Note: the PDK is modified. The flow below ran on IHP SG13G2 with a modified .lib file, in which the cells' delays, pin capacitances and power were randomly rescaled. The results are therefore not those of the original IHP SG13G2. The other PDK files (.lef, .gds, wire RC) are unchanged.

$ cat config.mk
export PLATFORM = ihp-sg13g2
export DESIGN_NAME = mem_arbiter_flat
export DESIGN_NICKNAME = d
export VERILOG_FILES = /design/src/rtl/mem_arbiter_if.sv /design/src/rtl/mem_arbiter.sv /design/src/flat_wrapper.sv
export SDC_FILE = /design/constraint.sdc
export NUM_CORES = 1
export LEC_CHECK = 0
export BUFFER_PORTS_ARGS = -buffer_cell sg13g2_buf_4
export CORE_AREA = 25 25 113 116
export DETAILED_ROUTE_END_ITERATION = 10
export DIE_AREA = 0 0 138 141
export GPL_ROUTABILITY_DRIVEN = 0
export GPL_TIMING_DRIVEN = 1
export LIB_FILES = /design/modified/sg13g2_stdcell_typ_1p20V_25C.lib
export PLACE_DENSITY_LB_ADDON = 0.3
export SLEW_MARGIN = 30
export SYNTH_ARGS = -nofsm -noshare
export SYNTH_HDL_FRONTEND = slang
export SYNTH_SLANG_ARGS = --single-unit
$ cat constraint.sdc
create_clock -name clk -period 2 [get_ports clk]
set_clock_uncertainty 0.15 [all_clocks]
set_input_delay 0.2 -clock clk [delete_from_list [all_inputs] [get_ports clk]]
set_output_delay 0.2 -clock clk [all_outputs]
set_load 0.02 [all_outputs]
$ cat src/rtl/mem_arbiter_if.sv
// Bus bundle shared by the loader, the fetch unit, the arbiter and the memory array.
// slave = arbiter side, master = requesters plus the array that returns mem_rdata.
interface mem_arbiter_if #(
  parameter int AW = 10,
  parameter int DW = 16
);
  logic          clr_start;
  logic          clr_busy;
  logic          ld_req;
  logic [AW-1:0] ld_addr;
  logic [DW-1:0] ld_data;
  logic          ld_gnt;
  logic          f_req;
  logic [AW-1:0] f_addr;
  logic          f_gnt;
  logic [DW-1:0] f_rdata;
  logic          f_rvalid;
  logic          mem_en;
  logic          mem_we;
  logic [AW-1:0] mem_addr;
  logic [DW-1:0] mem_wdata;
  logic [DW-1:0] mem_rdata;

  modport slave (
    input  clr_start, ld_req, ld_addr, ld_data, f_req, f_addr, mem_rdata,
    output clr_busy, ld_gnt, f_gnt, f_rdata, f_rvalid,
           mem_en, mem_we, mem_addr, mem_wdata
  );

  modport master (
    output clr_start, ld_req, ld_addr, ld_data, f_req, f_addr, mem_rdata,
    input  clr_busy, ld_gnt, f_gnt, f_rdata, f_rvalid,
           mem_en, mem_we, mem_addr, mem_wdata
  );
endinterface

$ cat src/rtl/mem_arbiter.sv
// Single-port memory arbiter: loader writes, fetch reads, sequenced full clear.
// Define MEM_ARB_RR_EN for round-robin on contention; default is loader-first priority.
module mem_arbiter #(
  parameter int AW = 10,
  parameter int DW = 16
) (
  input  logic       clk,
  input  logic       rst_n,
  mem_arbiter_if.slave bus
);
  typedef enum logic {IDLE, CLEAR} state_t;

  state_t        state, state_nx;
  logic [AW-1:0] cnt, cnt_nx;
  logic          ld_win, f_win, ld_pri, contest;
  logic          en, we;
  logic [AW-1:0] addr;
  logic [DW-1:0] wdata;
  logic          rvalid;

  assign contest = (state == IDLE) && !bus.clr_start && bus.ld_req && bus.f_req;

`ifdef MEM_ARB_RR_EN
  // 1 = loader won the last contested cycle, 0 = fetch did
  logic last_ld;
  assign ld_pri = !last_ld;

  always_ff @(posedge clk or negedge rst_n) begin
    if (!rst_n)       last_ld <= 1'b0;
    else if (contest) last_ld <= ld_win;
  end
`else
  assign ld_pri = 1'b1;
`endif

  always_ff @(posedge clk or negedge rst_n) begin
    if (!rst_n) begin
      state  <= IDLE;
      cnt    <= '0;
      rvalid <= 1'b0;
    end else begin
      state  <= state_nx;
      cnt    <= cnt_nx;
      rvalid <= f_win;
    end
  end

  always_comb begin
    state_nx = state;
    cnt_nx   = cnt;
    ld_win   = 1'b0;
    f_win    = 1'b0;
    en       = 1'b0;
    we       = 1'b0;
    addr     = '0;
    wdata    = '0;
    case (state)
      IDLE: begin
        if (bus.clr_start) begin
          state_nx = CLEAR;
          cnt_nx   = '0;
        end else if (bus.ld_req && (!bus.f_req || ld_pri)) begin
          ld_win = 1'b1;
          en     = 1'b1;
          we     = 1'b1;
          addr   = bus.ld_addr;
          wdata  = bus.ld_data;
        end else if (bus.f_req) begin
          f_win = 1'b1;
          en    = 1'b1;
          addr  = bus.f_addr;
        end
      end
      CLEAR: begin
        en     = 1'b1;
        we     = 1'b1;
        addr   = cnt;
        cnt_nx = cnt + AW'(1);
        if (cnt == {AW{1'b1}}) state_nx = IDLE;
      end
      default: state_nx = IDLE;
    endcase
  end

  // grants and strobes are gated so nothing reaches the array while reset is low
  assign bus.ld_gnt    = ld_win & rst_n;
  assign bus.f_gnt     = f_win & rst_n;
  assign bus.mem_en    = en & rst_n;
  assign bus.mem_we    = we & rst_n;
  assign bus.mem_addr  = addr;
  assign bus.mem_wdata = wdata;
  assign bus.clr_busy  = (state == CLEAR);
  assign bus.f_rvalid  = rvalid;
  assign bus.f_rdata   = rvalid ? bus.mem_rdata : '0;
endmodule

$ cat src/flat_wrapper.sv
// flat-port wrapper written by rule: the top's interface ports become plain ports
module mem_arbiter_flat 
#(
  parameter int AW = 10,
  parameter int DW = 16
)
  (clk, rst_n, bus_clr_start, bus_ld_req, bus_ld_addr, bus_ld_data, bus_f_req, bus_f_addr, bus_mem_rdata, bus_clr_busy, bus_ld_gnt, bus_f_gnt, bus_f_rdata, bus_f_rvalid, bus_mem_en, bus_mem_we, bus_mem_addr, bus_mem_wdata);
  mem_arbiter_if #(.AW(AW), .DW(DW)) bus_i ();
  input  logic clk;
  input  logic rst_n;
  input wire logic [$bits(bus_i.clr_start)-1:0] bus_clr_start;
  input wire logic [$bits(bus_i.ld_req)-1:0] bus_ld_req;
  input wire logic [$bits(bus_i.ld_addr)-1:0] bus_ld_addr;
  input wire logic [$bits(bus_i.ld_data)-1:0] bus_ld_data;
  input wire logic [$bits(bus_i.f_req)-1:0] bus_f_req;
  input wire logic [$bits(bus_i.f_addr)-1:0] bus_f_addr;
  input wire logic [$bits(bus_i.mem_rdata)-1:0] bus_mem_rdata;
  output wire logic [$bits(bus_i.clr_busy)-1:0] bus_clr_busy;
  output wire logic [$bits(bus_i.ld_gnt)-1:0] bus_ld_gnt;
  output wire logic [$bits(bus_i.f_gnt)-1:0] bus_f_gnt;
  output wire logic [$bits(bus_i.f_rdata)-1:0] bus_f_rdata;
  output wire logic [$bits(bus_i.f_rvalid)-1:0] bus_f_rvalid;
  output wire logic [$bits(bus_i.mem_en)-1:0] bus_mem_en;
  output wire logic [$bits(bus_i.mem_we)-1:0] bus_mem_we;
  output wire logic [$bits(bus_i.mem_addr)-1:0] bus_mem_addr;
  output wire logic [$bits(bus_i.mem_wdata)-1:0] bus_mem_wdata;
  assign bus_i.clr_start = bus_clr_start;
  assign bus_i.ld_req = bus_ld_req;
  assign bus_i.ld_addr = bus_ld_addr;
  assign bus_i.ld_data = bus_ld_data;
  assign bus_i.f_req = bus_f_req;
  assign bus_i.f_addr = bus_f_addr;
  assign bus_i.mem_rdata = bus_mem_rdata;
  assign bus_clr_busy = bus_i.clr_busy;
  assign bus_ld_gnt = bus_i.ld_gnt;
  assign bus_f_gnt = bus_i.f_gnt;
  assign bus_f_rdata = bus_i.f_rdata;
  assign bus_f_rvalid = bus_i.f_rvalid;
  assign bus_mem_en = bus_i.mem_en;
  assign bus_mem_we = bus_i.mem_we;
  assign bus_mem_addr = bus_i.mem_addr;
  assign bus_mem_wdata = bus_i.mem_wdata;
  mem_arbiter #(.AW(AW), .DW(DW)) u_core (.clk(clk), .rst_n(rst_n), .bus(bus_i));
endmodule
$ cat ihp-sg13g2_excerpts/config.mk
# From ihp-sg13g2/config.mk (excerpt)
# A value set with ?= is a default, which the design's own settings replace.
export DONT_USE_CELLS += \
sg13g2_lgcp_1 \
sg13g2_sighold \
sg13g2_slgcp_1 \
sg13g2_dfrbp_2
export IO_PLACER_V ?= Metal2
export IO_PLACER_H ?= Metal3
export MIN_ROUTING_LAYER    ?= Metal2
export MAX_ROUTING_LAYER    ?= Metal5
$ cat ihp-sg13g2_excerpts/tech.lef
# From ihp-sg13g2/lef/sg13g2_tech.lef (excerpt)
LAYER Metal2
  TYPE ROUTING ;
  DIRECTION VERTICAL ;
  PITCH 0.48 ;
  WIDTH 0.20 ;
END Metal2
LAYER Metal3
  TYPE ROUTING ;
  DIRECTION HORIZONTAL ;
  PITCH 0.42 ;
  WIDTH 0.20 ;
END Metal3
LAYER Metal4
  TYPE ROUTING ;
  DIRECTION VERTICAL ;
  PITCH 0.48 ;
  WIDTH 0.20 ;
END Metal4
LAYER Metal5
  TYPE ROUTING ;
  DIRECTION HORIZONTAL ;
  PITCH 0.42 ;
  WIDTH 0.20 ;
END Metal5
# From ihp-sg13g2/lef/sg13g2_stdcell.lef (excerpt)
SITE CoreSite
  CLASS CORE ;
  SIZE 0.48 BY 3.78 ;
END CoreSite
$ cat ihp-sg13g2_excerpts/setRC.tcl
# From ihp-sg13g2/setRC.tcl (excerpt)
# Resistance in kohm and capacitance in pF, per um of wire. Final timing uses extracted values instead.
set_layer_rc -layer Metal2 -resistance 2.53519E-03 -capacitance 1.69121E-04
set_layer_rc -layer Metal3 -resistance 1.54329E-03 -capacitance 1.82832E-04
set_layer_rc -layer Metal4 -resistance 6.31424E-04 -capacitance 1.66454E-04
set_layer_rc -layer Metal5 -resistance 6.84051E-04 -capacitance 8.57431E-05
set_wire_rc -signal -resistance 2.07259E-03 -capacitance 1.73072E-04
set_wire_rc -clock -resistance 2.48603E-03 -capacitance 1.44812E-04
$ cat ihp-sg13g2_excerpts/modified/cells.lib
/* modified .lib (not the original values) */
/* Excerpt of the modified library that the flow read. Cells: for some kinds of gate, the type with
   the most total area after synthesis (run 1). It also covers part of the worst setup path after
   synthesis (run 1). Delay tables are given for some arcs of that path, cut to the rows and columns
   near its slews and loads. The other tables are samples, cut to their first index points. Other
   cells, attributes and tables are omitted. */
/* /design/modified/sg13g2_stdcell_typ_1p20V_25C.lib (modified) */
library (sg13g2_stdcell_typ_1p20V_25C) {
  delay_model : table_lookup;
  capacitive_load_unit (1,pf);
  leakage_power_unit : "1pW";
  time_unit : "1ns";
  voltage_unit : "1V";
  input_threshold_pct_fall : 50;
  input_threshold_pct_rise : 50;
  nom_voltage : 1.2;
  output_threshold_pct_fall : 50;
  output_threshold_pct_rise : 50;
  slew_lower_threshold_pct_fall : 20;
  slew_lower_threshold_pct_rise : 20;
  slew_upper_threshold_pct_fall : 80;
  slew_upper_threshold_pct_rise : 80;
  power_lut_template (POWER_7x7ds1) {
    variable_1 : input_transition_time;
    variable_2 : total_output_net_capacitance;
  }
  lu_table_template (TIMING_DELAY_7x7ds1) {
    variable_1 : input_net_transition;
    variable_2 : total_output_net_capacitance;
  }
  power_lut_template (passive_POWER_7x1ds1) {
    variable_1 : input_transition_time;
  }
  cell (sg13g2_a21oi_1) {
    area : 9.072;
    cell_leakage_power : 103.029;
    pin (Y) {
      direction : "output";
      function : "!((A1*A2)+B1)";
      timing () {
        related_pin : "A1";
        timing_sense : negative_unate;
        timing_type : combinational;
        cell_rise (TIMING_DELAY_7x7ds1) {
          index_1 ("0.0186, 0.0966, 0.174");
          index_2 ("0.001, 0.0234, 0.039");
          values ( \
            "0.0525394, 0.200147, 0.300984", \
            "0.0813655, 0.236501, 0.337813", \
            "0.097145, 0.267066, 0.369667" \
          );
        }
      }
    }
    pin (A1) {
      direction : "input";
      capacitance : 0.00280295;
    }
    pin (A2) {
      direction : "input";
      capacitance : 0.00283603;
    }
    pin (B1) {
      direction : "input";
      capacitance : 0.00267681;
    }
  }
  cell (sg13g2_and2_1) {
    area : 9.072;
    cell_leakage_power : 96.327;
    pin (X) {
      direction : "output";
      function : "(A*B)";
      timing () {
        related_pin : "B";
        timing_sense : positive_unate;
        timing_type : combinational;
        cell_rise (TIMING_DELAY_7x7ds1) {
          index_1 ("0.0186, 0.0966, 0.174, 0.3294");
          index_2 ("0.001, 0.0234, 0.039");
          values ( \
            "0.0914151, 0.180222, 0.236453", \
            "0.131299, 0.221124, 0.277427", \
            "0.158489, 0.24986, 0.306237", \
            "0.197711, 0.292337, 0.348613" \
          );
        }
      }
      internal_power () {
        related_pin : "B";
        rise_power (POWER_7x7ds1) {
          index_1 ("0.0186, 0.0966");
          index_2 ("0.001, 0.0234, 0.039");
          values ( \
            "0.00802574, 0.00843911, 0.00844152", \
            "0.00777254, 0.00814257, 0.00824151" \
          );
        }
      }
    }
    pin (A) {
      direction : "input";
      capacitance : 0.00305107;
    }
    pin (B) {
      direction : "input";
      capacitance : 0.00304334;
    }
  }
  cell (sg13g2_buf_4) {
    area : 14.5152;
    pin (X) {
      direction : "output";
      function : "A";
      timing () {
        related_pin : "A";
        timing_sense : positive_unate;
        timing_type : combinational;
        cell_fall (TIMING_DELAY_7x7ds1) {
          index_1 ("0.0186, 0.0966, 0.174");
          index_2 ("0.001, 0.0936");
          values ( \
            "0.0986625, 0.200101", \
            "0.157755, 0.260787", \
            "0.196749, 0.303077" \
          );
        }
      }
    }
    pin (A) {
      direction : "input";
      capacitance : 0.00399832;
    }
  }
  cell (sg13g2_buf_8) {
    area : 23.5872;
    cell_leakage_power : 789.667;
    pin (X) {
      direction : "output";
      function : "A";
    }
    pin (A) {
      direction : "input";
      capacitance : 0.00925104;
    }
  }
  cell (sg13g2_dfrbpq_1) {
    area : 48.9888;
    cell_leakage_power : 433.939;
    pin (Q) {
      direction : "output";
      function : "IQ";
      timing () {
        related_pin : "CLK";
        timing_sense : non_unate;
        timing_type : rising_edge;
        cell_fall (TIMING_DELAY_7x7ds1) {
          index_1 ("0.0186, 0.0966");
          index_2 ("0.0234, 0.039, 0.0648");
          values ( \
            "0.204936, 0.238856, 0.294842", \
            "0.241916, 0.275971, 0.331927" \
          );
        }
      }
    }
    pin (CLK) {
      direction : "input";
      capacitance : 0.00246502;
      internal_power () {
        rise_power (passive_POWER_7x1ds1) {
          index_1 ("0.0186, 0.0966, 0.174");
          values ( \
            "0.0165702, 0.0159907, 0.0160303" \
          );
        }
      }
    }
    pin (D) {
      direction : "input";
      capacitance : 0.00126346;
    }
    pin (RESET_B) {
      direction : "input";
      capacitance : 0.00452713;
    }
    ff (IQ,IQN) {
      clear : "RESET_B'";
      clocked_on : "CLK";
      next_state : "D";
    }
  }
  cell (sg13g2_inv_1) {
    area : 5.4432;
    cell_leakage_power : 47.8824;
    pin (Y) {
      direction : "output";
      function : "!(A)";
      timing () {
        related_pin : "A";
        timing_sense : negative_unate;
        timing_type : combinational;
        cell_rise (TIMING_DELAY_7x7ds1) {
          index_1 ("0.0186, 0.0966");
          index_2 ("0.001, 0.0234, 0.039");
          values ( \
            "0.0263228, 0.108668, 0.164015", \
            "0.0509868, 0.163045, 0.220598" \
          );
        }
      }
    }
    pin (A) {
      direction : "input";
      capacitance : 0.00329757;
    }
  }
  cell (sg13g2_mux2_1) {
    area : 18.144;
    cell_leakage_power : 169.974;
    pin (X) {
      direction : "output";
      function : "(!S*A0)+(S*A1)";
      timing () {
        related_pin : "A0";
        timing_sense : positive_unate;
        timing_type : combinational;
        cell_rise (TIMING_DELAY_7x7ds1) {
          index_1 ("0.0186, 0.0966, 0.174");
          index_2 ("0.001, 0.0234, 0.039");
          values ( \
            "0.0777625, 0.147273, 0.190965", \
            "0.112718, 0.182556, 0.226343", \
            "0.136505, 0.207222, 0.25115" \
          );
        }
      }
    }
    pin (A0) {
      direction : "input";
      capacitance : 0.00336447;
    }
    pin (A1) {
      direction : "input";
      capacitance : 0.00349038;
    }
    pin (S) {
      direction : "input";
      capacitance : 0.00611088;
    }
  }
  cell (sg13g2_nand3_1) {
    area : 9.072;
    cell_leakage_power : 58.4138;
    pin (Y) {
      direction : "output";
      function : "!(A*B*C)";
      timing () {
        related_pin : "A";
        timing_sense : negative_unate;
        timing_type : combinational;
        cell_rise (TIMING_DELAY_7x7ds1) {
          index_1 ("0.0186, 0.0966");
          index_2 ("0.001, 0.0234, 0.039");
          values ( \
            "0.0302299, 0.105477, 0.156499", \
            "0.0581672, 0.156194, 0.208856" \
          );
        }
      }
      internal_power () {
        related_pin : "C";
        rise_power (POWER_7x7ds1) {
          index_1 ("0.0186, 0.0966");
          index_2 ("0.001, 0.0234");
          values ( \
            "0.0040048, 0.00402509", \
            "0.00364327, 0.00384341" \
          );
        }
      }
    }
    pin (A) {
      direction : "input";
      capacitance : 0.00290857;
    }
    pin (B) {
      direction : "input";
      capacitance : 0.00303958;
    }
    pin (C) {
      direction : "input";
      capacitance : 0.00300896;
    }
  }
  cell (sg13g2_nor2_2) {
    area : 10.8864;
    pin (Y) {
      direction : "output";
      function : "!(A+B)";
      timing () {
        related_pin : "B";
        timing_sense : negative_unate;
        timing_type : combinational;
        cell_rise (TIMING_DELAY_7x7ds1) {
          index_1 ("0.0186, 0.0966");
          index_2 ("0.0234, 0.039");
          values ( \
            "0.0883923, 0.129028", \
            "0.118585, 0.160133" \
          );
        }
      }
    }
    pin (A) {
      direction : "input";
      capacitance : 0.00580332;
    }
    pin (B) {
      direction : "input";
      capacitance : 0.00560432;
    }
  }
  cell (sg13g2_nor4_1) {
    area : 10.8864;
    cell_leakage_power : 68.8356;
    pin (Y) {
      direction : "output";
      function : "!(A+B+C+D)";
    }
    pin (A) {
      direction : "input";
      capacitance : 0.00298675;
    }
    pin (B) {
      direction : "input";
      capacitance : 0.003003;
    }
    pin (C) {
      direction : "input";
      capacitance : 0.00297233;
    }
    pin (D) {
      direction : "input";
      capacitance : 0.00283259;
    }
  }
  cell (sg13g2_o21ai_1) {
    area : 9.072;
    cell_leakage_power : 75.984;
    pin (Y) {
      direction : "output";
      function : "!((A1+A2)*B1)";
      timing () {
        related_pin : "A1";
        timing_sense : negative_unate;
        timing_type : combinational;
        cell_rise (TIMING_DELAY_7x7ds1) {
          index_1 ("0.0186, 0.0966");
          index_2 ("0.001, 0.0234, 0.039");
          values ( \
            "0.0835519, 0.279534, 0.41373", \
            "0.119185, 0.32004, 0.45459" \
          );
        }
      }
    }
    pin (A1) {
      direction : "input";
      capacitance : 0.00289953;
    }
    pin (A2) {
      direction : "input";
      capacitance : 0.00287292;
    }
    pin (B1) {
      direction : "input";
      capacitance : 0.00276028;
    }
  }
  cell (sg13g2_or3_1) {
    area : 12.7008;
    cell_leakage_power : 119.485;
    pin (X) {
      direction : "output";
      function : "(A+B+C)";
      timing () {
        related_pin : "A";
        timing_sense : positive_unate;
        timing_type : combinational;
        cell_rise (TIMING_DELAY_7x7ds1) {
          index_1 ("0.0186, 0.0966, 0.174");
          index_2 ("0.001, 0.0234");
          values ( \
            "0.0632653, 0.129553", \
            "0.103333, 0.170007", \
            "0.130574, 0.198319" \
          );
        }
      }
    }
    pin (A) {
      direction : "input";
      capacitance : 0.00262017;
    }
    pin (B) {
      direction : "input";
      capacitance : 0.00255291;
    }
    pin (C) {
      direction : "input";
      capacitance : 0.00242711;
    }
  }
  cell (sg13g2_xor2_1) {
    area : 14.5152;
    cell_leakage_power : 201.451;
    pin (X) {
      direction : "output";
      function : "(A^B)";
      timing () {
        related_pin : "A";
        timing_sense : non_unate;
        timing_type : combinational;
        cell_rise (TIMING_DELAY_7x7ds1) {
          index_1 ("0.0186, 0.0966, 0.174");
          index_2 ("0.001, 0.0234, 0.039");
          values ( \
            "0.0757568, 0.24596, 0.362533", \
            "0.112668, 0.288659, 0.405611", \
            "0.135257, 0.324603, 0.442533" \
          );
        }
      }
    }
    pin (A) {
      direction : "input";
      capacitance : 0.00517074;
    }
    pin (B) {
      direction : "input";
      capacitance : 0.00462205;
    }
  }
}
# results with the modified .lib
# The excerpt's cells in the synthesized netlist (run 1)
synth_cells_by_type:
  columns: ["cell_type", "count", "total_area_um2"]
  rows:
  - ["dfrbpq_1", 12, 587.9]
  - ["and2_1", 40, 362.9]
  - ["nand3_1", 33, 299.4]
  - ["mux2_1", 4, 72.6]
  - ["o21ai_1", 7, 63.5]
  - ["inv_1", 10, 54.4]
  - ["buf_8", 2, 47.2]
  - ["xor2_1", 3, 43.5]
  - ["nor4_1", 2, 21.8]
  - ["a21oi_1", 2, 18.1]
  - ["buf_4", 1, 14.5]
  - ["or3_1", 1, 12.7]
  - ["nor2_2", 1, 10.9]
  - ["other types (10)", 33, 277.6]
  - ["total", 151, 1886.9]

# Worst setup path after synthesis (run 1), arc by arc
# Ideal clock, no wire load.
synth_launch:
  path_type: "reg2out"
  launch_clk_at_ns: 0.0000
synth_path_arcs:
  columns: ["cell_type", "pins", "edge_in_out", "in_slew_ns", "output_load_pF", "cell_delay_ns", "t_out_ns"]
  rows:
  - ["dfrbpq_1", "CLK to Q", "rise to fall", 0.0000, 0.0238, 0.1970, 0.1970]
  - ["buf_4", "A to X", "fall to fall", 0.0784, 0.0246, 0.1701, 0.3671]
  - ["nor2_2", "B to Y", "fall to rise", 0.0558, 0.0276, 0.1138, 0.4809]
  - ["and2_1", "B to X", "rise to rise", 0.1181, 0.0094, 0.1727, 0.6536]
  - ["buf_8", "A to X", "rise to rise", 0.0683, 0.0312, 0.1452, 0.7987]
  - ["buf_8", "A to X", "rise to rise", 0.0491, 0.0311, 0.1304, 0.9291]
  - ["and2_1", "B to X", "rise to rise", 0.0477, 0.0200, 0.1820, 1.1110]
synth_capture:
  arrival_time_ns: 1.1110
  t_required_ns: 1.6500
  setup_slack_ns: 0.5390

# results with the modified .lib
==> results of run 1 <==
## sequential cells by signal, summed over array words and instances (netlist names)
signal               count
u_core.cnt              10
u_core.bus.clr_busy      1
u_core.bus.f_rvalid      1
## area by class of cell
class                   count  area share (%)
repair buffers            121            47.6
multi-input cells         120            32.7
flip-flops and latches     12            16.9
inverters                  10            1.57
clock buffers               3            1.25
## synth_stat cells
library cell / number
sg13g2_nor3_1: 1
sg13g2_inv_1: 10
sg13g2_buf_8: 2
sg13g2_and2_1: 40
sg13g2_nor2b_1: 1
sg13g2_or3_1: 1
sg13g2_nand4_1: 3
sg13g2_dfrbpq_1: 12
sg13g2_nand3_1: 33
sg13g2_nand2_1: 16
sg13g2_buf_1: 4
sg13g2_nor2_1: 2
sg13g2_a21oi_1: 2
sg13g2_buf_2: 2
sg13g2_a22oi_1: 1
sg13g2_nor4_1: 2
sg13g2_nand2b_1: 1
sg13g2_buf_4: 1
sg13g2_nor2_2: 1
sg13g2_xor2_1: 3
sg13g2_and4_1: 2
sg13g2_mux2_1: 4
sg13g2_o21ai_1: 7
## repair_timing
action | CTS | global route
setup buffers | 0 | 3
resized for setup | 0 | 4
hold endpoints to repair | 0 | 0
setup endpoints to repair | 0 | 17
## layer usage
metal,vias up,wire (um),global-route usage [%]
Metal5,-,0,0
Metal4,0,86,0
Metal3,14,2780,7.06
Metal2,554,4400,13.3
Metal1,743,-,-
## stage by stage
stage | instance area (um2) | power [uW]
6_report | 3470 | 1240
5_1_grt | 3470 | 1300
4_1_cts | 3430 | 1250
3_5_place_dp | 3390 | 1140
3_3_place_gp | 3390 | 1140
2_1_floorplan | 1890 | 913
## worst reg2reg max path, delay by kind of cell (launching register included)
kind / cells / stage delay, ps
buffers and inverters: 1 / 270
AND/OR/NAND/NOR: 2 / 460
multiplexers: 1 / 160
flip-flops: 1 / 280
## power breakdown
group | switching [uW] | internal (uW) | total (uW)
combinational | 158 | 271 | 429
sequential | 67.4 | 633 | 700
clock | 44.1 | 68.6 | 113
total | 270 | 973 | 1240
## cells by family (layout without fill, tap and decap cells)
group,Yosys count,in the layout,synth area share [%]
mux,4,4,3.85
simple gates,103,103,49.1
flops,12,12,31.2
buf+inv,19,134,8.65
xor+xnor,3,3,2.31
compound gates,10,10,4.90
## worst paths after layout
path,start,end,depth (start not counted)
min,rst_n,u_core.cnt[0]$_DFFE_PN0P_,1
min reg2reg,u_core.cnt[3]$_DFFE_PN0P_,u_core.cnt[3]$_DFFE_PN0P_,2
max,u_core.bus.clr_busy$_DFF_PN0_,bus_mem_wdata[5],5
max reg2reg,u_core.bus.clr_busy$_DFF_PN0_,u_core.cnt[9]$_DFFE_PN0P_,4
min in group clk,bus_clr_start,u_core.bus.clr_busy$_DFF_PN0_,3
max in group asynchronous,rst_n,u_core.cnt[7]$_DFFE_PN0P_,2
==> results.tsv, run 1 <==
stage	metric	value	unit
status	result of the run	finished, final reports clean	
floorplanning	number of placed I/O pins	105	
critical_path	critical setup path kind	reg2out	
power_and_ir_drop	Worst IR Drop VDD	0.00509	V
layout	Final #Nets	325	
global_routing	Congestion Overflow GR	0	
layout	most used cells in the layout excluding fill and tap cells	sg13g2_buf_4, sg13g2_and2_1, sg13g2_nand3_1, sg13g2_nand2_1, sg13g2_buf_1	
power_and_ir_drop	static leakage	0.277	uW
critical_path	R2R setup slack	560	ps
timing	maximum clock rate	548	MHz
critical_path	buffers plus inverters on the worst setup path	2	
worst_hold_path	Tightest Hold Check Type	in2async	
floorplanning	floorplan die height	141	um
cts	clock tree buffer depth	2	
timing	final-layout worst hold slack	31.5	ps
cts	Clock Sinks	12	
cts	number of clock buffers inserted by TritonCTS	3	
timing	Fin. Hold Viols	0	
critical_path	max incr delay on CP	260	ps
placement	placed cells	260	
cts	total of hold buffers inserted after clock tree synthesis	0	
layout	area of the multi-input gates	0.00114	mm2
critical_path	type of destination of the critical path	output port	
floorplanning	Floorplan Core Area	0.00760	mm2
synthesis	post-synthesis area per instance	12.5	um2
synthesis	area leader, netlist	sg13g2_dfrbpq_1	
layout	fraction of layout instances using a drive strength above 1	41.7	%
timing	post-route setup TNS	0	ps
synthesis	sequential element share of the synthesized area	31.2	%
layout	sequential cell area in the final layout	588	um2
drt	total iterations of the first detailed-routing run	4	
synthesis	count of yosys warnings during synthesis	1	
floorplanning	die area	0.0195	mm2
synthesis	post-synthesis instance total	151	
critical_path	Crit-path slowest cell	sg13g2_dfrbpq_1	
critical_path	worst path cell trace	nor2_2 > and2_1 > buf_2 > and2_1 > buf_4	
power_and_ir_drop	power density cells	358	mW/mm2
drt	detailed-route vias per instance	4.93	
flow_run	max-cap check violation count	0	
drt	antenna-violating nets left	0	
synthesis	net count after synthesis	208	
floorplanning	Initial Util	24.8	%
floorplanning	number of rows created at floorplan	23	
layout	post-layout instance count excluding filler cells	266	
floorplanning	Taps Inserted	0	
synthesis	top cells by area, synth	sg13g2_dfrbpq_1, sg13g2_and2_1, sg13g2_nand3_1	
critical_path	arrival time of the worst setup path	1470	ps
synthesis	Seq cells post-synth	12	
critical_path	most numerous cell on the critical path	sg13g2_and2_1	
global_routing	wire length of the first global-routing pass	10.3	mm
timing	Rel. slew slack	89.4	%
placement	quantity of I/O buffers inserted on ports	104	
timing	setup violation total in the final timing report	0	
global_routing	GRT Overall Usage	4.89	%
critical_path	highest net fanout along the worst path	8	
drt	mean routed wirelength per cell	27.3	um
global_routing	largest net degree at the start of global routing	9	
timing	pins over their fanout limit	0	
timing	PnR worst setup slack	176	ps
layout	synthesis-to-finish area growth	84.1	%
critical_path	data required time at the worst endpoint	1650	ps
synthesis	synthesized area	0.00189	mm2
timing	final period demand of the worst path	1820	ps
placement	HPWL after detailed placement	6.62	mm
timing	setup repair after global routing missed its margin	no	
floorplanning	Die Width	138	um
synthesis	count of unique library cells instantiated by Yosys	23	
timing	post-route fraction of the period consumed by the critical path	91.2	%
layout	Fillers	489	
timing	Max Slew Vio Count	0	
critical_path	cell type group with the largest total delay on the critical path	simple AND/OR/NAND/NOR gates	
cts	later-pin clock latency in the skew report	280	ps
drt	DRC violations left	0	
placement	Post-Place Worst Slack	351	ps
timing	Worst Tran Pin Value	266	ps
layout	commonest non-fill, non-tap cell in the layout	sg13g2_buf_4	
layout	Antenna Cells	0	
drt	wirelength, routed	7.26	mm
critical_path	nature of the critical path startpoint	flop	
drt	total via count in the routed design	1311	
cts	H-tree Lvls	1	
layout	final design utilization	45.7	%
cts	clock transition at the registers of the reported paths	70	ps
cts	TritonCTS clock tree	done	
drt	DRT iter0 DRCs	61	
cts	Root Driver	sg13g2_buf_4	
synthesis	area fraction of the dominant cell type after synthesis	31.2	%
global_routing	initial antenna violation count	0	
global_routing	number of global-route vias before repair	1433	
No activity file was read; power rests on OpenSTA's default activity.
==> inputs of run 2 (changes only) <==
--- a/config.mk
+++ b/config.mk
@@ -6,9 +6,10 @@
 export NUM_CORES = 1
 export LEC_CHECK = 0
 export BUFFER_PORTS_ARGS = -buffer_cell sg13g2_buf_4
-export CORE_AREA = 25 25 113 116
+export CORE_AREA = 22 22 110 113
+export CTS_BUF_LIST = sg13g2_buf_8
 export DETAILED_ROUTE_END_ITERATION = 10
-export DIE_AREA = 0 0 138 141
+export DIE_AREA = 0 0 132 135
 export GPL_ROUTABILITY_DRIVEN = 0
 export GPL_TIMING_DRIVEN = 1
 export LIB_FILES = /design/modified/sg13g2_stdcell_typ_1p20V_25C.lib
# results with the modified .lib
==> run 2 against run 1 <==
Effect of this change:
- count of clock-buffer cells in the layout unchanged
- via count is 0.84% lower
- die area shrank 8.4%
- critical path depth is the same
- final cell count fell by 1.5%
- core utilization fell by 0.49 points
- critical path type unchanged
- non-clock buffer count down 4
- power increased by 6.4%
- register-to-register slack got worse by 20 ps
- maximum frequency decreased by 0.51%
- first-iteration DRC count rose by 52%
- sequential share of layout area up 0.089 points
==> results.tsv, run 2 (synthesis gave the netlist of run 1 again) <==
stage	metric	value	unit	change
status	result of the run	finished, final reports clean		
cts	setup repair bufs after CTS	0		unchanged
layout	fraction of layout instances using a drive strength above 1	42.0	%	+0.26 points
placement	Post-Place Worst Slack	315	ps	-35.9 ps
timing	PnR worst setup slack	167	ps	-9.41 ps
cts	H-tree Lvls	1		unchanged
power_and_ir_drop	power density cells	382	mW/mm2	+6.9%
power_and_ir_drop	switching power	277	uW	+2.7%
power_and_ir_drop	static leakage	0.281	uW	+1.5%
timing	post-route setup TNS	0	ps	unchanged
drt	antenna-violating nets left	0		unchanged
timing	final period demand of the worst path	1830	ps	+9.41 ps
layout	synthesis-to-finish area growth	83.2	%	
power_and_ir_drop	combinational share of power	32.7	%	-1.9 points
placement	quantity of I/O buffers inserted on ports	104		unchanged
layout	area of the multi-input gates	0.00114	mm2	unchanged
drt	Metal4 Routed Length	49	um	-43%
layout	Fillers	489		unchanged
cts	later-pin clock latency in the skew report	210	ps	-70 ps
drt	DRC violations left	0		unchanged
power_and_ir_drop	Sw Ratio	21.0	%	-0.75 points
cts	number of clock buffers inserted by TritonCTS	3		unchanged
global_routing	initial antenna violation count	0		unchanged
cts	post_cts resized	0		unchanged
timing	pins over their fanout limit	0		unchanged
placement	HPWL after detailed placement	6.33	mm	-4.4%
cts	TritonCTS clock tree	done		
layout	Antenna Cells	0		unchanged
layout	Final #Nets	321		-1.2%
layout	sequential cell area in the final layout	588	um2	unchanged
floorplanning	Initial Util	24.7	%	-0.14 points
drt	sum of Metal3 wire segment lengths after detailed routing	2.36	mm	-15%
power_and_ir_drop	Worst IR Drop VDD	0.00463	V	-9.1%
timing	setup repair after global routing missed its margin	no		
timing	setup violation total in the final timing report	0		unchanged
global_routing	Congestion Overflow GR	0		unchanged
global_routing	GRT Overall Usage	5.17	%	+0.27 points
timing	post-route fraction of the period consumed by the critical path	91.7	%	+0.47 points
power_and_ir_drop	Reg power frac	53.0	%	-3.4 points
cts	clock transition at the registers of the reported paths	40	ps	-30 ps
cts	Root Driver	sg13g2_buf_8		
drt	DRT iter0 DRCs	93		+52%
cts	total of hold buffers inserted after clock tree synthesis	0		unchanged
drt	wirelength, routed	6.93	mm	-4.5%
critical_path	highest net fanout along the worst path	8		unchanged
floorplanning	die area	0.0178	mm2	-8.4%
floorplanning	number of placed I/O pins	105		unchanged
floorplanning	Die Width	132	um	-4.3%
drt	total via count in the routed design	1300		-0.84%
timing	maximum clock rate	545	MHz	-0.51%
global_routing	largest net degree at the start of global routing	9		unchanged
power_and_ir_drop	sum of internal, switching and leakage power	1320	uW	+6.4%
timing	Max Slew Vio Count	0		unchanged
critical_path	type of destination of the critical path	output port		
timing	Rel. slew slack	88.8	%	-0.62 points
layout	Biggest register	u_core.cnt		
critical_path	critical setup path kind	reg2out		
drt	detailed-route vias per instance	4.96		+0.67%
floorplanning	Floorplan Core Area	0.00764	mm2	+0.55%
global_routing	number of global-route vias before repair	1370		-4.4%
drt	total iterations of the first detailed-routing run	4		unchanged
power_and_ir_drop	Power Internal	1040	uW	+7.4%
floorplanning	number of rows created at floorplan	23		unchanged
floorplanning	Taps Inserted	0		unchanged
layout	flip-flop count of the largest register, all copies and words added	10		unchanged
global_routing	wire length of the first global-routing pass	9.84	mm	-4.7%
layout	most used cells in the layout excluding fill and tap cells	sg13g2_buf_4, sg13g2_and2_1, sg13g2_nand3_1, sg13g2_nand2_1, sg13g2_dfrbpq_1		
cts	Clock Sinks	12		unchanged
critical_path	nature of the critical path startpoint	flop		
timing	Worst Tran Pin Value	282	ps	+15.5 ps
critical_path	data required time at the worst endpoint	1650	ps	about the same
timing	Fin. Hold Viols	0		unchanged
critical_path	arrival time of the worst setup path	1480	ps	about the same
cts	clock tree buffer depth	2		unchanged
floorplanning	floorplan die height	135	um	-4.3%
drt	Metal2 wire length	4.53	mm	+2.9%
layout	commonest non-fill, non-tap cell in the layout	sg13g2_buf_4		
drt	mean routed wirelength per cell	26.5	um	-3.1%
worst_hold_path	Tightest Hold Check Type	in2async		
power_and_ir_drop	clock network power share	14.3	%	+5.2 points
flow_run	max-cap check violation count	0		unchanged
-- run 2: per-stage QoR --
stage / hold slack (ps) / instances / area, um2 / utilization (%)
after detailed placement: 188 / 259 / 3390 / 44.3
after floorplan: 145 / 151 / 1890 / -
after global routing: 97.8 / 262 / 3460 / 45.3
final: 100 / 262 / 3460 / 45.3
after CTS: 98.9 / 262 / 3460 / 45.3
after global placement: 182 / 259 / 3390 / 44.3
-- run 2: layer usage --
metal   part of all wire, %  global-route usage [%]  vias up
Metal1                    -                       -      737
Metal2                   65                    15.2      553
Metal3                   34                    6.66       10
Metal4                 0.71                       0        0
Metal5                    0                       0        -
-- run 2: path summary, 6_finish.rpt --
| kind | endpoint | cells past startpoint | from | slack [ps] |
|---|---|---|---|---|
| max | bus_mem_wdata[7] | 5 | u_core.bus.clr_busy$_DFF_PN0_ | 170 |
| min | u_core.cnt[1]$_DFFE_PN0P_ | 1 | rst_n | 100 |
| max reg2reg | u_core.cnt[6]$_DFFE_PN0P_ | 4 | u_core.bus.clr_busy$_DFF_PN0_ | 540 |
| min reg2reg | u_core.cnt[3]$_DFFE_PN0P_ | 2 | u_core.cnt[3]$_DFFE_PN0P_ | 200 |
| max in group asynchronous | u_core.cnt[8]$_DFFE_PN0P_ | 2 | rst_n | 1260 |
| min in group clk | u_core.bus.f_rvalid$_DFF_PN0_ | 3 | bus_clr_start | 160 |
-- run 2: cell type report --
| class | instances | share of cell area, % |
|---|---|---|
| Sequential cell | 12 | 17.0 |
| Timing Repair Buffer | 117 | 46.5 |
| Multi-Input combinational cell | 120 | 32.9 |
| Clock buffer | 3 | 2.05 |
| Inverter | 10 | 1.57 |
-- run 2: power by group through the flow --
stage / clock, uW / combinational (uW) / sequential (uW)
after detailed placement: 0 / 437 / 707
after CTS: 193 / 437 / 701
after global placement: 0 / 429 / 706
after global routing: 203 / 467 / 710
after floorplan: 0 / 224 / 689
final: 190 / 432 / 700
-- run 2: critical path: stages, from the launching register on --
cell             delay, ps
sg13g2_dfrbpq_1        240
sg13g2_nor2_2          120
sg13g2_and2_1          240
sg13g2_buf_1           310
sg13g2_and2_1          190
sg13g2_buf_4           170
==> inputs of run 3 (changes only) <==
--- a/config.mk
+++ b/config.mk
@@ -6,14 +6,15 @@
 export NUM_CORES = 1
 export LEC_CHECK = 0
 export BUFFER_PORTS_ARGS = -buffer_cell sg13g2_buf_4
+export CAP_MARGIN = 20
 export CORE_AREA = 22 22 110 113
 export CTS_BUF_LIST = sg13g2_buf_8
 export DETAILED_ROUTE_END_ITERATION = 10
 export DIE_AREA = 0 0 132 135
-export GPL_ROUTABILITY_DRIVEN = 0
 export GPL_TIMING_DRIVEN = 1
 export LIB_FILES = /design/modified/sg13g2_stdcell_typ_1p20V_25C.lib
 export PLACE_DENSITY_LB_ADDON = 0.3
+export REMOVE_ABC_BUFFERS = 1
 export SLEW_MARGIN = 30
 export SYNTH_ARGS = -nofsm -noshare
 export SYNTH_HDL_FRONTEND = slang
# results with the modified .lib
==> run 3 against run 2 <==
Effect of this change:
- non-clock buffer count rose by 1
- clock power barely moved
- setup slack improved by 160 ps
- sequential share of layout area barely moved
- global-route usage rose by 0.18 points
- via count fell by 0.31%
- power rose by 0.17%
- register-to-register slack barely moved
- hold slack barely moved
- maximum frequency rose by 9.3%
- final cell count rose by 0.38%
- combinational power barely moved
- largest cell class unchanged
- highest routed layer unchanged
==> results.tsv, run 3 (synthesis gave the netlist of run 1 again) <==
stage	metric	value	unit	change
cts	setup repair bufs after CTS	0		unchanged
layout	post-layout instance count excluding filler cells	263		+0.38%
placement	Routability Congestion	0.607		
drt	detailed-route vias per instance	4.93		-0.69%
floorplanning	floorplan die height	135	um	unchanged
power_and_ir_drop	static leakage	0.280	uW	-0.16%
layout	Biggest register	u_core.cnt		
global_routing	GRT Overall Usage	5.35	%	+0.18 points
power_and_ir_drop	Worst IR Drop VDD	0.00449	V	-3.1%
timing	final-layout worst hold slack	99.6	ps	-0.371 ps
cts	TritonCTS clock tree	done		
global_routing	Congestion Overflow GR	0		unchanged
timing	setup violation total in the final timing report	0		unchanged
timing	Rel. slew slack	89.0	%	+0.20 points
layout	fraction of layout instances using a drive strength above 1	41.1	%	-0.92 points
cts	Root Driver	sg13g2_buf_8		
timing	pins over their fanout limit	0		unchanged
critical_path	data required time at the worst endpoint	1650	ps	about the same
layout	commonest non-fill, non-tap cell in the layout	sg13g2_buf_4		
timing	maximum clock rate	596	MHz	+9.3%
floorplanning	Initial Util	24.7	%	unchanged
timing	final period demand of the worst path	1680	ps	-156 ps
timing	Max Slew Vio Count	0		unchanged
drt	total iterations of the first detailed-routing run	4		unchanged
critical_path	arrival time of the worst setup path	1330	ps	-150 ps
flow_run	max-cap check violation count	0		unchanged
critical_path	reg2reg path depth	4		unchanged
cts	clock tree buffer depth	2		unchanged
timing	setup repair after global routing missed its margin	no		
layout	most used cells in the layout excluding fill and tap cells	sg13g2_buf_4, sg13g2_and2_1, sg13g2_nand3_1, sg13g2_nand2_1, sg13g2_buf_1		
floorplanning	Die Width	132	um	unchanged
global_routing	initial antenna violation count	0		unchanged
cts	post_cts resized	0		unchanged
floorplanning	number of placed I/O pins	105		unchanged
global_routing	largest net degree at the start of global routing	9		unchanged
floorplanning	Floorplan Core Area	0.00764	mm2	unchanged
drt	total via count in the routed design	1296		-0.31%
critical_path	critical setup path kind	reg2out		
cts	Clock Sinks	12		unchanged
timing	Fin. Hold Viols	0		unchanged
cts	number of clock buffers inserted by TritonCTS	3		unchanged
floorplanning	number of rows created at floorplan	23		unchanged
global_routing	number of global-route vias before repair	1374		+0.29%
power_and_ir_drop	power density cells	383	mW/mm2	about the same
critical_path	type of destination of the critical path	output port		
critical_path	nature of the critical path startpoint	flop		
floorplanning	die area	0.0178	mm2	unchanged
status	result of the run	finished, final reports clean		
cts	H-tree Lvls	1		unchanged
placement	quantity of I/O buffers inserted on ports	104		unchanged
drt	mean routed wirelength per cell	27.3	um	+3.2%
global_routing	wire length of the first global-routing pass	10.2	mm	+3.7%
cts	clock transition at the registers of the reported paths	40	ps	about the same
layout	Antenna Cells	0		unchanged
drt	DRC violations left	0		unchanged
timing	post-route setup TNS	0	ps	unchanged
layout	flip-flop count of the largest register, all copies and words added	10		unchanged
layout	synthesis-to-finish area growth	83.4	%	
timing	Worst Tran Pin Value	277	ps	-5.12 ps
layout	Final #Nets	322		+0.31%
timing	post-route fraction of the period consumed by the critical path	83.9	%	-7.8 points
placement	HPWL after detailed placement	6.48	mm	+2.3%
floorplanning	Taps Inserted	0		unchanged
cts	later-pin clock latency in the skew report	210	ps	about the same
cts	total of hold buffers inserted after clock tree synthesis	0		unchanged
worst_hold_path	Tightest Hold Check Type	in2async		
drt	DRT iter0 DRCs	55		-41%
drt	antenna-violating nets left	0		unchanged
critical_path	highest net fanout along the worst path	8		unchanged
drt	wirelength, routed	7.18	mm	+3.6%
placement	placed cells	260		+0.39%
## run 3: worst paths after layout
| check | slack [ps] | end | startpoint |
|---|---|---|---|
| max reg2reg | 550 | u_core.cnt[9]$_DFFE_PN0P_ | u_core.bus.clr_busy$_DFF_PN0_ |
| max in group asynchronous | 1250 | u_core.cnt[3]$_DFFE_PN0P_ | rst_n |
| min in group clk | 190 | u_core.bus.f_rvalid$_DFF_PN0_ | bus_f_req |
| min reg2reg | 200 | u_core.cnt[3]$_DFFE_PN0P_ | u_core.cnt[3]$_DFFE_PN0P_ |
| max | 320 | bus_mem_wdata[14] | u_core.bus.clr_busy$_DFF_PN0_ |
| min | 100 | u_core.cnt[5]$_DFFE_PN0P_ | rst_n |
## run 3: area by class of cell
class | instances | area (um2)
fill | 498 | 4180
sequential | 12 | 588
multi-input combinational | 120 | 1140
timing repair buffer | 118 | 1610
inverter | 10 | 54.4
clock buffer | 3 | 70.8
## run 3: metrics by stage
stage | instance area [um2] | setup WS, ps | total power (uW) | utilization (%)
CTS | 3460 | 296 | 1330 | 45.3
detailed placement | 3390 | 357 | 1140 | 44.4
global route | 3460 | 193 | 1370 | 45.3
finish | 3460 | 323 | 1320 | 45.3
global placement | 3390 | 405 | 1130 | 44.4
floorplan | 1780 | 361 | 911 | -
## run 3: layer usage
metal | track usage (%) | wire, um
Metal2 | 12.9 | 3880
Metal5 | 0 | 0
Metal4 | 0 | 7
Metal3 | 9.03 | 3290
## run 3: power by group
part / total, uW / internal, uW / switching (uW)
clock: 193 / 138 / 54.9
sequential: 702 / 636 / 66.3
combinational: 429 / 271 / 158
## run 3: worst max-delay path, cell delays in order (launching register included)
cell and delay, ps:
sg13g2_dfrbpq_1 220, sg13g2_nor2_2 90, sg13g2_and2_1 160, sg13g2_buf_1 270
sg13g2_and2_1 190, sg13g2_buf_4 170
